==> src/rtl/shift_reg_pkg.sv <==
// rtl/shift_reg_pkg.sv - mode codes and FSM states for the universal shift register
// Purpose: shared definitions for shift_reg_step and shift_reg_univ.
// Contents: 3-bit mode encodings, burst FSM state enum, shift-mode classifier.
package shift_reg_pkg;

  localparam logic [2:0] M_HOLD = 3'b000;
  localparam logic [2:0] M_SHL  = 3'b001;
  localparam logic [2:0] M_SHR  = 3'b010;
  localparam logic [2:0] M_SAR  = 3'b011;
  localparam logic [2:0] M_ROL  = 3'b100;
  localparam logic [2:0] M_ROR  = 3'b101;
  localparam logic [2:0] M_LOAD = 3'b110;
  localparam logic [2:0] M_RSVD = 3'b111;

  typedef enum logic [1:0] {
    IDLE = 2'd0,
    RUN  = 2'd1,
    DONE = 2'd2
  } state_t;

  // True for the modes that actually move bits; only these spend RUN cycles in a burst.
  function automatic logic is_shift(input logic [2:0] m);
    return (m != M_HOLD) && (m != M_LOAD) && (m != M_RSVD);
  endfunction

endpackage

==> src/rtl/shift_reg_step.sv <==
// rtl/shift_reg_step.sv - combinational one-step next value of the shift register
// Purpose: computes q_next from q for a single hold/shift/rotate/load step.
// Ports:
//   q       in  WIDTH  current register contents
//   mode    in  3      operation select (shift_reg_pkg mode codes)
//   s_in_l  in  1      serial bit entering bit 0 on SHL
//   s_in_r  in  1      serial bit entering bit WIDTH-1 on SHR
//   p_in    in  WIDTH  parallel load data
//   q_next  out WIDTH  contents after one step
import shift_reg_pkg::*;

module shift_reg_step #(
  parameter int WIDTH = 8
) (
  input  logic [WIDTH-1:0] q,
  input  logic [2:0]       mode,
  input  logic             s_in_l,
  input  logic             s_in_r,
  input  logic [WIDTH-1:0] p_in,
  output logic [WIDTH-1:0] q_next
);

  always_comb begin
    q_next = q;
    case (mode)
      M_SHL:   q_next = {q[WIDTH-2:0], s_in_l};
      M_SHR:   q_next = {s_in_r, q[WIDTH-1:1]};
      M_SAR:   q_next = {q[WIDTH-1], q[WIDTH-1:1]};
      M_ROL:   q_next = {q[WIDTH-2:0], q[WIDTH-1]};
      M_ROR:   q_next = {q[0], q[WIDTH-1:1]};
      M_LOAD:  q_next = p_in;
      default: q_next = q;
    endcase
  end

endmodule

==> src/rtl/shift_reg_univ.sv <==
// rtl/shift_reg_univ.sv - universal shift register with autonomous burst mode
// Purpose: per-cycle hold/load/shift/rotate register plus a burst engine that
//          applies a latched shift mode shamt times, then pulses done.
// Ports:
//   clk      in  1      rising-edge clock
//   rst      in  1      asynchronous active-high reset
//   en       in  1      step enable for per-cycle modes
//   mode     in  3      operation select
//   s_in_l   in  1      serial input for SHL
//   s_in_r   in  1      serial input for SHR
//   p_in     in  WIDTH  parallel load data
//   start    in  1      burst request, sampled only in IDLE
//   shamt    in  CNT_W  burst shift count (values above WIDTH clamp to WIDTH)
//   Q        out WIDTH  register contents
//   s_out_l  out 1      Q[WIDTH-1]
//   s_out_r  out 1      Q[0]
//   busy     out 1      burst in progress (registered)
//   done     out 1      one-cycle burst-finished pulse (registered)
import shift_reg_pkg::*;

module shift_reg_univ #(
  parameter int WIDTH = 8,
  parameter int CNT_W = $clog2(WIDTH + 1)
) (
  input  logic             clk,
  input  logic             rst,
  input  logic             en,
  input  logic [2:0]       mode,
  input  logic             s_in_l,
  input  logic             s_in_r,
  input  logic [WIDTH-1:0] p_in,
  input  logic             start,
  input  logic [CNT_W-1:0] shamt,
  output logic [WIDTH-1:0] Q,
  output logic             s_out_l,
  output logic             s_out_r,
  output logic             busy,
  output logic             done
);

  state_t           state, state_n;
  logic [CNT_W-1:0] cnt, cnt_n;
  logic [2:0]       burst_mode, burst_mode_n;
  logic [WIDTH-1:0] q_n, q_step;
  logic [2:0]       step_mode;
  logic [CNT_W-1:0] shamt_c;

  assign shamt_c = (shamt > CNT_W'(WIDTH)) ? CNT_W'(WIDTH) : shamt;

  // The step unit is shared: the latched burst mode drives it while running,
  // the live mode input otherwise.
  assign step_mode = (state == RUN) ? burst_mode : mode;

  shift_reg_step #(.WIDTH(WIDTH)) u_step (
    .q      (Q),
    .mode   (step_mode),
    .s_in_l (s_in_l),
    .s_in_r (s_in_r),
    .p_in   (p_in),
    .q_next (q_step)
  );

  always_comb begin
    state_n      = state;
    cnt_n        = cnt;
    burst_mode_n = burst_mode;
    q_n          = Q;
    case (state)
      IDLE: begin
        if (start) begin
          burst_mode_n = mode;
          cnt_n        = shamt_c;
          // Non-moving modes or a zero count skip straight to the done pulse.
          state_n      = (is_shift(mode) && (shamt_c != '0)) ? RUN : DONE;
        end else if (en) begin
          q_n = q_step;
        end
      end
      RUN: begin
        q_n   = q_step;
        cnt_n = cnt - CNT_W'(1);
        if (cnt == CNT_W'(1)) state_n = DONE;
      end
      DONE: begin
        cnt_n   = '0;
        state_n = IDLE;
      end
      default: state_n = IDLE;
    endcase
  end

  always_ff @(posedge clk or posedge rst) begin
    if (rst) begin
      state      <= IDLE;
      cnt        <= '0;
      burst_mode <= M_HOLD;
      Q          <= '0;
      busy       <= 1'b0;
      done       <= 1'b0;
    end else begin
      state      <= state_n;
      cnt        <= cnt_n;
      burst_mode <= burst_mode_n;
      Q          <= q_n;
      busy       <= (state_n == RUN);
      done       <= (state_n == DONE);
    end
  end

  assign s_out_l = Q[WIDTH-1];
  assign s_out_r = Q[0];

endmodule
==> config.mk <==
export PLATFORM = ihp-sg13g2
export DESIGN_NAME = shift_reg_univ
export DESIGN_NICKNAME = d
export VERILOG_FILES = /design/src/rtl/shift_reg_pkg.sv /design/src/rtl/shift_reg_step.sv /design/src/rtl/shift_reg_univ.sv
export SDC_FILE = /design/constraint.sdc
export NUM_CORES = 1
export LEC_CHECK = 0
export BUFFER_PORTS_ARGS = -buffer_cell sg13g2_buf_2
export CAP_MARGIN = 20
export CORE_AREA = 20 20 109 112
export CTS_CLUSTER_SIZE = 6
export DETAILED_ROUTE_END_ITERATION = 10
export DIE_AREA = 0 0 129 132
export GPL_TIMING_DRIVEN = 0
export SKIP_LAST_GASP = 1
export SYNTH_ARGS = -nofsm -noshare
export SYNTH_HDL_FRONTEND = slang
export SYNTH_SLANG_ARGS = --single-unit
==> constraint.sdc <==
create_clock -name clk -period 2.9 [get_ports clk]
set_input_delay 0.145 -clock clk [delete_from_list [all_inputs] [get_ports clk]]
set_output_delay 0.145 -clock clk [all_outputs]
set_load 0.005 [all_outputs]
# Word level (Yosys, flattened, before mapping)
# Cells that the tools add are included.
dict set report classes {
  n_addsub 1
  magnitude_cmp 1
  n_eq_ne 16
  n_mux 12
  n_reduce_logical 11
}
# op n
set op_table {}
lappend op_table {{8-bit one-hot mux with 6 select lines} 1}
lappend op_table {{8-bit two-way mux} 2}
lappend op_table {{8-bit one-hot mux with 2 select lines} 1}
lappend op_table {{4-bit one-hot mux with 3 select lines} 1}
lappend op_table {{3-bit == test, second input constant} 3}
lappend op_table {{4-bit two-way mux} 2}
lappend op_table {{3-bit by 2-bit == test with 1-bit output, second input constant} 2}
lappend op_table {{2-bit two-way mux} 3}
lappend op_table {{2-bit inequality test, second input constant} 3}
lappend op_table {{3-bit inequality test, second input constant} 2}
lappend op_table {{3-bit nonzero test} 2}
lappend op_table {{2-bit by 1-bit == test with 1-bit output, second input constant} 2}
lappend op_table {{2-bit == test, second input constant} 2}
lappend op_table {{4-bit by 1-bit == test with 1-bit output, second input constant} 1}
lappend op_table {{4-bit > comparator, second input constant} 1}
lappend op_table {{2-bit one-hot mux with 2 select lines} 1}
lappend op_table {{2-bit AND reduction} 2}
lappend op_table {{4-bit nonzero test} 1}
lappend op_table {{4-bit by 1-bit subtractor with 4-bit output, second input constant} 1}
lappend op_table {{3-bit by 1-bit == test with 1-bit output, second input constant} 1}
lappend op_table {{1-bit logical AND} 3}
lappend op_table {{3-bit two-way mux} 1}
lappend op_table {{3-bit AND reduction} 1}
lappend op_table {{2-bit logical NOT} 1}
lappend op_table {{2-bit nonzero test} 1}
dict set report totals {
  ff_bits 19
  input_bits 21
  elab_cells 47
}

# Longest topological paths before layout
# Gate-level depths: netlist (run 1).
dict set report depth {
  ltp_word 8
  mapped_depth 7
}

# Hierarchy
# From an unflattened synthesis (run 1), not the netlist that was laid out.
dict set report unflattened {
  hier_cells 163
  area_unflattened_um2 2479.8
}
# module instances cells_each area_each_um2
set modules_own_cells {}
lappend modules_own_cells {shift_reg_univ 1 79 1634.5}
lappend modules_own_cells {shift_reg_step 1 84 845.3}

# Worst setup path before layout (run 1)
# Ideal clock, no wire load.
dict set report synth_timing {
  path_type {reg2reg}
  from {register state[1]}
  to {register Q[6]}
  setup_time_ns 0.127
  t_arrival_ns 1.146
  t_required_ns 2.773
  path_slack_ns 1.626
  stages_incl_launch_ff 8
  synth_period_minus_slack_ns 1.274
  cell_sequence {dfrbpq_1 -> nand2b_2 -> buf_8 -> mux2_2 -> a221oi_1 -> buf_2 -> o21ai_1 -> o21ai_1}
}
dict set report synth_via {
  elab_chain_cells 7
  elab_cells_between_ends 17
}
# item line_no
set synth_lines {}
lappend synth_lines {{start: declaration} shift_reg_univ.sv:41} ;# state_t state, state_n;
lappend synth_lines {{start signal: assignment} shift_reg_univ.sv:101} ;# state <= state_n;
lappend synth_lines {{2-bit by 1-bit == test with 1-bit output} {shift_reg_univ.sv:52, shift_reg_univ.sv:68}}
lappend synth_lines {{3-bit two-way mux} shift_reg_univ.sv:52} ;# assign step_mode = (state == RUN) ? burst_mode : mode;
lappend synth_lines {{3-bit == test, or another cell as far along} shift_reg_step.sv:25} ;# case (mode)
lappend synth_lines {{8-bit one-hot mux with 6 select lines} shift_reg_step.sv:25}
lappend synth_lines {{8-bit two-way mux} shift_reg_univ.sv:75} ;# end else if (en) begin
lappend synth_lines {{8-bit two-way mux} shift_reg_univ.sv:70} ;# if (start) begin
lappend synth_lines {{8-bit one-hot mux with 2 select lines} shift_reg_univ.sv:68} ;# case (state)
lappend synth_lines {{end signal: assignment} shift_reg_univ.sv:104} ;# Q <= q_n;
lappend synth_lines {{end: declaration} shift_reg_univ.sv:34} ;# output logic [WIDTH-1:0] Q,
# Parallel ways exist; a longest one is shown, timed or not. The select of a mux whose other input is x is not followed.
# A chain may end at the register's enable or synchronous reset.

# Worst setup path after layout (run 1)
dict set report layout_timing {
  from {register state[1]}
  to {register Q[1]}
}
# The elaborated chain is that of the path after synthesis.

==> results by group, run 1 <==
Outcome
  – Status: finished clean

Routing
  – ANT nets after route: 0
  – Initial DRC count: 35
  – Final wirelength: about 4600 microns
  – Metal2 wire length: about 2300 microns
  – Drt first pass iters: 4
  – Drt via density: between 5 and 6
  – Metal3 WL post-DR: 2280 microns
  – WL/cell: roughly 25 microns
  – Metal4 routed WL: about 64 microns
  – Via count: around 1100
  – Drt drc: 0

Floorplan
  – Die Y-Extent: around 130 microns
  – Die X: approximately 130 microns
  – Core area: approximately 7700 sq um
  – Row count: 23
  – # IOs: 33
  – # Taps: 0
  – Die footprint: 17000 sq um
  – Initial core utilization: ~28%

Worst setup path
  – Data arrival, critical path: 1.97 ns
  – Largest stage delay, worst path: approximately 0.30 ns
  – Crit path kind: reg -> reg
  – Worst setup EP type: register
  – Worst R2R End: Q[1]$_DFFE_PP0P_
  – Critical Path RT: between 2 and 3 ns
  – Crit-path max FO: 8
  – Most frequent CP cell: buf_1
  – Startpoint types: register
  – Slowest library cell on the worst path: a221oi_1
  – RR Startpoint: state[1]$_DFF_PP0_
  – Reg2reg path depth: 10
  – Critical Path, Cell by Cell: buf_1 > nand2b_2 > buf_8 > buf_1 > mux2_2 > a221oi_1 > buf_2 > buf_1 > o21ai_1 > o21ai_1
  – FF-to-FF setup slack: roughly 1 ns

Yosys
  – Cell count after synthesis: 140
  – Cell variety after synth: 24
  – Synth area leaders: dfrbpq_1 (39%), o21ai_1 (12%), mux2_2 (6.6%)
  – Register area share after synthesis: around two fifths
  – Synthesized Nets: 161
  – Post-Syn Area: ~2100 sq um
  – Seq cells post-synth: 17
  – Synth top area share: about two fifths
  – Yosys warns: 1
  – Mapped Avg Cell Area: between 15 and 20 sq um
  – Yosys top cell by area: dfrbpq_1

Worst hold path
  – End point of the worst hold path: burst_mode[0]$_DFFE_PP0P_
  – Tightest Hold Check Type: in -> reg
  – Min-Delay Startpoint: mode[0]
  – Hold path depth: 3

Cells and area
  – Layout Cells excl Fill: between 150 and 200
  – Area growth, synth to finish: 20.2%
  – Design Area, Final: between 2000 and 3000 sq um
  – Multi-input logic area: roughly 1200 sq um
  – Antenna Cells: 0
  – Register area: ~830 sq um
  – Fillers: between 500 and 600
  – Post-layout net count: between 200 and 250
  – Share of layout cells above drive strength 1: roughly a quarter

Timing
  – Pins over their fanout limit: 0
  – RSZ-0062 raised after global routing: no
  – Final setup fails: 0
  – Setup TNS: 0 ns
  – Skew final: about 0.0046 ns
  – Worst Tran Pin Value: ~0.31 ns
  – Max_slew headroom: around 88%
  – Final Cycle Share: between 60% and 70%
  – Slew Limit Fails: 0
  – Final Hold Viols: 0
  – Max Freq: 522 MHz
  – Min cycle time layout: between 1.5 and 2 ns

Global route
  – Gr ovfl total: 0
  – Number of global-route vias before repair: about 1200
  – GRT Total Usage: under 10%
  – First-pass GRT wire length: 7150 microns
  – Initial antenna violation count: 0
  – Largest net degree at the start of global routing: 9

Power and ir drop
  – Max VDD drop: 0.00300 V
  – Static Leakage: between 300 and 400 nW
  – PwrDens: 504 nW/um^2
  – Total Power: around 1.3 mW

Placement
  – # port buffers: 32
  – RePlAce Congestion: approximately 0.5
  – Placed cells: roughly 180
  – Placed cell area: 2470 sq um
  – DPL Wire Length: approximately 3700 microns

Clock tree
  – Post_cts resized: 0
  – Clock-pin slew on the worst setup and hold paths: 0.04 ns
  – Clock latency on the worst-skew pair: 0.19 ns
  – CTS H-tree lvls: 2
  – CTS tree: done
  – Setup Buffers After CTS: 0
  – Root Driver: buf_4
  – Clock buffer count from CTS: 5
  – Bufs on Longest Clock Path: 2
  – Clk sinks: 17
  – Hold buffer count at CTS: 0

Flow run
  – Max Cap Violations: 0
[power by group]
part           internal (mW)  switching, mW
clock network         0.0665         0.0610
registers              0.480         0.0732
logic                  0.312          0.295
total                  0.858          0.429
[layout by cell type (no fill, tap or decap)]
master and instances:
a21o_1 4, a21oi_1 6, a221oi_1 4, a22oi_1 4
and2_1 4, buf_1 11, buf_2 33, buf_4 6
buf_8 1, dfrbpq_1 17, inv_1 12, mux2_1 6
mux2_2 7, nand2_1 4, nand2b_1 9, nand2b_2 1
nand3b_1 6, nor2_1 9, nor2b_1 6, nor3_1 3
o21ai_1 28, or2_1 2, or4_1 1, xnor2_1 3
[critical path, delay by kind of cell (launching register included)]
family	cells	cell delay (ns)
flops	1	0.19
mux	1	0.25
simple gates	1	0.15
buf+inv	5	0.74
compound gates	3	0.47
[registers in the layout, indices dropped and copies added (netlist names)]
register and flops:
Q 8, burst_mode 3, cnt 4, state 2
[routing by layer]
metal | GRT usage, % | share of wire [%]
Metal2 | 8.52 | 49
Metal4 | 0 | 1.4
Metal3 | 6.59 | 50
Metal5 | 0 | 0
[cells by family after synthesis]
kind of cell / synth area share, %
compound gates: 21.6
simple gates: 19.6
flops: 39.1
buf+inv: 5.88
mux: 11.7
xor+xnor: 2.05
[how the worst max path moves through the flow]
stage,startpoint,to,slack [ns],cells past startpoint
2_1_floorplan,state[1]$_DFF_PP0_,Q[6]$_DFFE_PP0P_,1.63,7
3_3_place_gp,state[1]$_DFF_PP0_,Q[1]$_DFFE_PP0P_,1.42,7
3_5_place_dp,state[1]$_DFF_PP0_,Q[1]$_DFFE_PP0P_,1.02,10
4_1_cts,state[1]$_DFF_PP0_,Q[1]$_DFFE_PP0P_,1.0,10
5_1_grt,state[1]$_DFF_PP0_,Q[1]$_DFFE_PP0P_,0.82,10
6_report,state[1]$_DFF_PP0_,Q[1]$_DFFE_PP0P_,0.99,10
[cells in the mapped netlist, drive strengths merged]
library cell	count
o21ai	28
or2	2
xnor2	3
nor2b	6
inv	9
a221oi	4
a22oi	4
a21oi	6
and2	4
nand2b	10
a21o	4
nand3b	6
nand2	4
nor3	3
mux2	13
dfrbpq	17
nor2	9
or4	1
buf	7
[area by class of cell]
type	count	share of cell area, %
plain buffers	7	2.98
multi-input cells	107	45.7
clock inverters	3	0.638
flip-flops and latches	17	32.6
repair buffers	39	13.3
inverters	9	1.91
clock buffers	5	2.84
[stage by stage]
| step | setup WS [ns] | utilization, % | hold slack [ns] |
|---|---|---|---|
| after floorplan | 1.63 | - | 0.241 |
| after global placement | 1.42 | 31.3 | 0.297 |
| after detailed placement | 1.02 | 32.0 | 0.251 |
| after CTS | 0.996 | 33.1 | 0.159 |
| after global routing | 0.825 | 33.1 | 0.171 |
| final | 0.985 | 33.1 | 0.160 |
Power figures use the tool's default switching activity.
==> run 2, diff against run 1 <==
==> constraint.sdc (replaced) <==
create_clock -name clk -period 1.65 [get_ports clk]
set_input_delay 0.0825 -clock clk [delete_from_list [all_inputs] [get_ports clk]]
set_output_delay 0.0825 -clock clk [all_outputs]
set_load 0.005 [all_outputs]
==> results by group, run 2 (synthesis results as in run 1) <==
Placement
  – # port buffers: 32 (unchanged)
  – Worst Setup Slack post-DPL: -0.225 ns (was 1.02 ns)
  – RePlAce Congestion: 0.511 (unchanged)
  – DPL Wire Length: 3710 microns (unchanged)

Worst setup path
  – Crit-path max FO: 8 (unchanged)
  – Crit path kind: reg -> reg (unchanged)
  – Worst setup EP type: register (unchanged)
  – Slowest library cell on the worst path: mux2_2 (was a221oi_1)
  – Data arrival, critical path: 1.58 ns (was 1.97 ns)
  – Buf/Inv on CP: 5 (unchanged)
  – RR Startpoint: state[1]$_DFF_PP0_ (unchanged)
  – Critical Path RT: 1.71 ns (was 2.96 ns)
  – Reg2reg path depth: 10 (unchanged)
  – Worst R2R End: Q[1]$_DFFE_PP0P_ (unchanged)
  – Critical Path, Cell by Cell: buf_8 > nand2b_2 > buf_8 > buf_4 > mux2_2 > a221oi_1 > buf_2 > buf_4 > o21ai_1 > o21ai_1 (was buf_1 > nand2b_2 > buf_8 > buf_1 > mux2_2 > a221oi_1 > buf_2 > buf_1 > o21ai_1 > o21ai_1)
  – CP top delay family: buffers and inverters (unchanged)
  – FF-to-FF setup slack: 0.13 ns (was 0.99 ns)
  – Largest stage delay, worst path: 0.21 ns (was 0.30 ns)
  – Startpoint types: register (unchanged)

Global route
  – Number of global-route vias before repair: 1164 (was 1168)
  – First-pass GRT wire length: 7150 microns (unchanged)
  – Initial antenna violation count: 0 (unchanged)
  – GRT Total Usage: 3.75% (was 3.74%)
  – Largest net degree at the start of global routing: 9 (unchanged)
  – Gr ovfl total: 0 (unchanged)

Routing
  – WL/cell: 24.5 microns (was 24.6 microns)
  – Drt drc: 0 (unchanged)
  – Drt via density: 5.92 (was 5.93)
  – Initial DRC count: 32 (was 35)
  – Highest Signal Layer: Metal4 (unchanged)
  – ANT nets after route: 0 (unchanged)
  – Drt first pass iters: 4 (unchanged)
  – Metal4 routed WL: 109 microns (was 64 microns)
  – Via count: 1118 (was 1108)
  – Metal3 WL post-DR: 2280 microns (about the same)
  – Final wirelength: 4620 microns (was 4600 microns)
  – Metal2 wire length: 2240 microns (was 2260 microns)

Cells and area
  – Top Registers: Q: 8 flops, cnt: 4 flops, burst_mode: 3 flops (unchanged)
  – Largest Register: Q (unchanged)
  – Area growth, synth to finish: 22.5% (was 20.2%)
  – Most common cell after layout, fill and taps aside: buf_2 (unchanged)
  – Largest register FFs: 8 (unchanged)
  – Antenna Cells: 0 (unchanged)
  – Most frequent cells in the layout: buf_2 (34), o21ai_1 (28), dfrbpq_1 (16) (was buf_2 (33), o21ai_1 (28), dfrbpq_1 (17))
  – Share of layout cells above drive strength 1: 28.0% (was 25.7%)
  – Fillers: 522 (was 525)
  – Post-layout net count: 209 (was 207)

Timing
  – Min cycle time layout: 1.52 ns (was 1.91 ns)
  – Final setup fails: 0 (unchanged)
  – Final hold slack: 0.102 ns (was 0.160 ns)
  – Post-route setup slack: 0.132 ns (was 0.985 ns)
  – Worst Tran Pin Value: 0.298 ns (was 0.313 ns)
  – Final Hold Viols: 0 (unchanged)
  – Skew final: 0.00386 ns (was 0.00462 ns)
  – Final Cycle Share: 92.0% (was 66.0%)
  – RSZ-0062 raised after global routing: no (unchanged)
  – Pins over their fanout limit: 0 (unchanged)
  – Max Freq: 659 MHz (was 522 MHz)
  – Max_slew headroom: 88.1% (was 87.5%)
  – Slew Limit Fails: 0 (unchanged)
  – Setup TNS: 0 ns (unchanged)

Clock tree
  – Bufs on Longest Clock Path: 2 (unchanged)
  – Clk sinks: 17 (unchanged)
  – Clock latency on the worst-skew pair: 0.19 ns (about the same)
  – Root Driver: buf_4 (unchanged)
  – Clock-pin slew on the worst setup and hold paths: 0.04 ns (about the same)
  – CTS tree: done (unchanged)
  – CTS H-tree lvls: 2 (unchanged)
  – Clock buffer count from CTS: 5 (unchanged)

Floorplan
  – # IOs: 33 (unchanged)
  – Row count: 23 (unchanged)
  – Initial core utilization: 27.6% (unchanged)
  – Core area: 7720 sq um (unchanged)
  – # Taps: 0 (unchanged)
  – Die X: 129 microns (unchanged)
  – Die footprint: 17000 sq um (unchanged)
  – Die Y-Extent: 132 microns (unchanged)

Outcome
  – Status: finished clean (unchanged)

Power and ir drop
  – Max VDD drop: 0.00568 V (was 0.00300 V)
  – Static Leakage: 331 nW (was 333 nW)
  – PwrDens: 887 nW/um^2 (was 504 nW/um^2)

Worst hold path
  – Hold path depth: 3 (unchanged)
  – Min-Delay Startpoint: mode[0] (unchanged)
  – Tightest Hold Check Type: in -> reg (unchanged)
  – End point of the worst hold path: burst_mode[0]$_DFFE_PP0P_ (unchanged)

Flow run
  – Max Cap Violations: 0 (unchanged)
run 2: layer usage:
metal   global-route usage (%)  vias up
Metal1                       -      605
Metal2                    8.55      496
Metal3                    6.61       17
Metal4                       0        0
Metal5                       0        -
run 2: worst max path at each step:
stage	endpoint	depth (start not counted)	start
after global placement	Q[1]$_DFFE_PP0P_	7	state[1]$_DFF_PP0_
after detailed placement	Q[1]$_DFFE_PP0P_	10	state[1]$_DFF_PP0_
after floorplan	Q[6]$_DFFE_PP0P_	7	state[1]$_DFF_PP0_
after CTS	Q[1]$_DFFE_PP0P_	10	state[1]$_DFF_PP0_
final	Q[1]$_DFFE_PP0P_	10	state[1]$_DFF_PP0_
after global routing	Q[1]$_DFFE_PP0P_	10	state[1]$_DFF_PP0_
run 2: area by class of cell:
type | instances | area [sq um] | share of cell area, %
clock inverter | 3 | 16.3 | 0.626
multi-input combinational | 107 | 1170 | 44.9
inverter | 9 | 49.0 | 1.88
buffer | 7 | 76.2 | 2.92
timing repair buffer | 41 | 388 | 14.9
clock buffer | 5 | 72.6 | 2.78
sequential | 17 | 835 | 32.0
run 2: worst register-to-register path, delay by kind of cell, from the launching register on:
family | cells | stage delay [ns]
compound gates | 3 | 0.35
simple gates | 1 | 0.10
mux | 1 | 0.21
flops | 1 | 0.20
buf+inv | 5 | 0.53
run 2: timing repair:
item,CTS,global route
endpoints found under the setup margin,7,6
pin swaps,1,1
hold buffers,0,0
setup buffers,1,1
resized for setup,3,6
run 2: metrics by stage:
| step | power, mW | cells | area, sq um | util [%] |
|---|---|---|---|---|
| finish | 2.31 | 189 | 2610 | 33.8 |
| global route | 2.46 | 189 | 2610 | 33.8 |
| CTS | 2.28 | 188 | 2570 | 33.3 |
| detailed placement | 2.04 | 179 | 2470 | 32.0 |
| global placement | 1.99 | 172 | 2420 | 31.3 |
| floorplan | 1.72 | 140 | 2130 | - |
run 2: report_power, final:
part,switching (mW),internal [mW]
clock,0.106,0.117
combinational,0.524,0.591
sequential,0.129,0.846
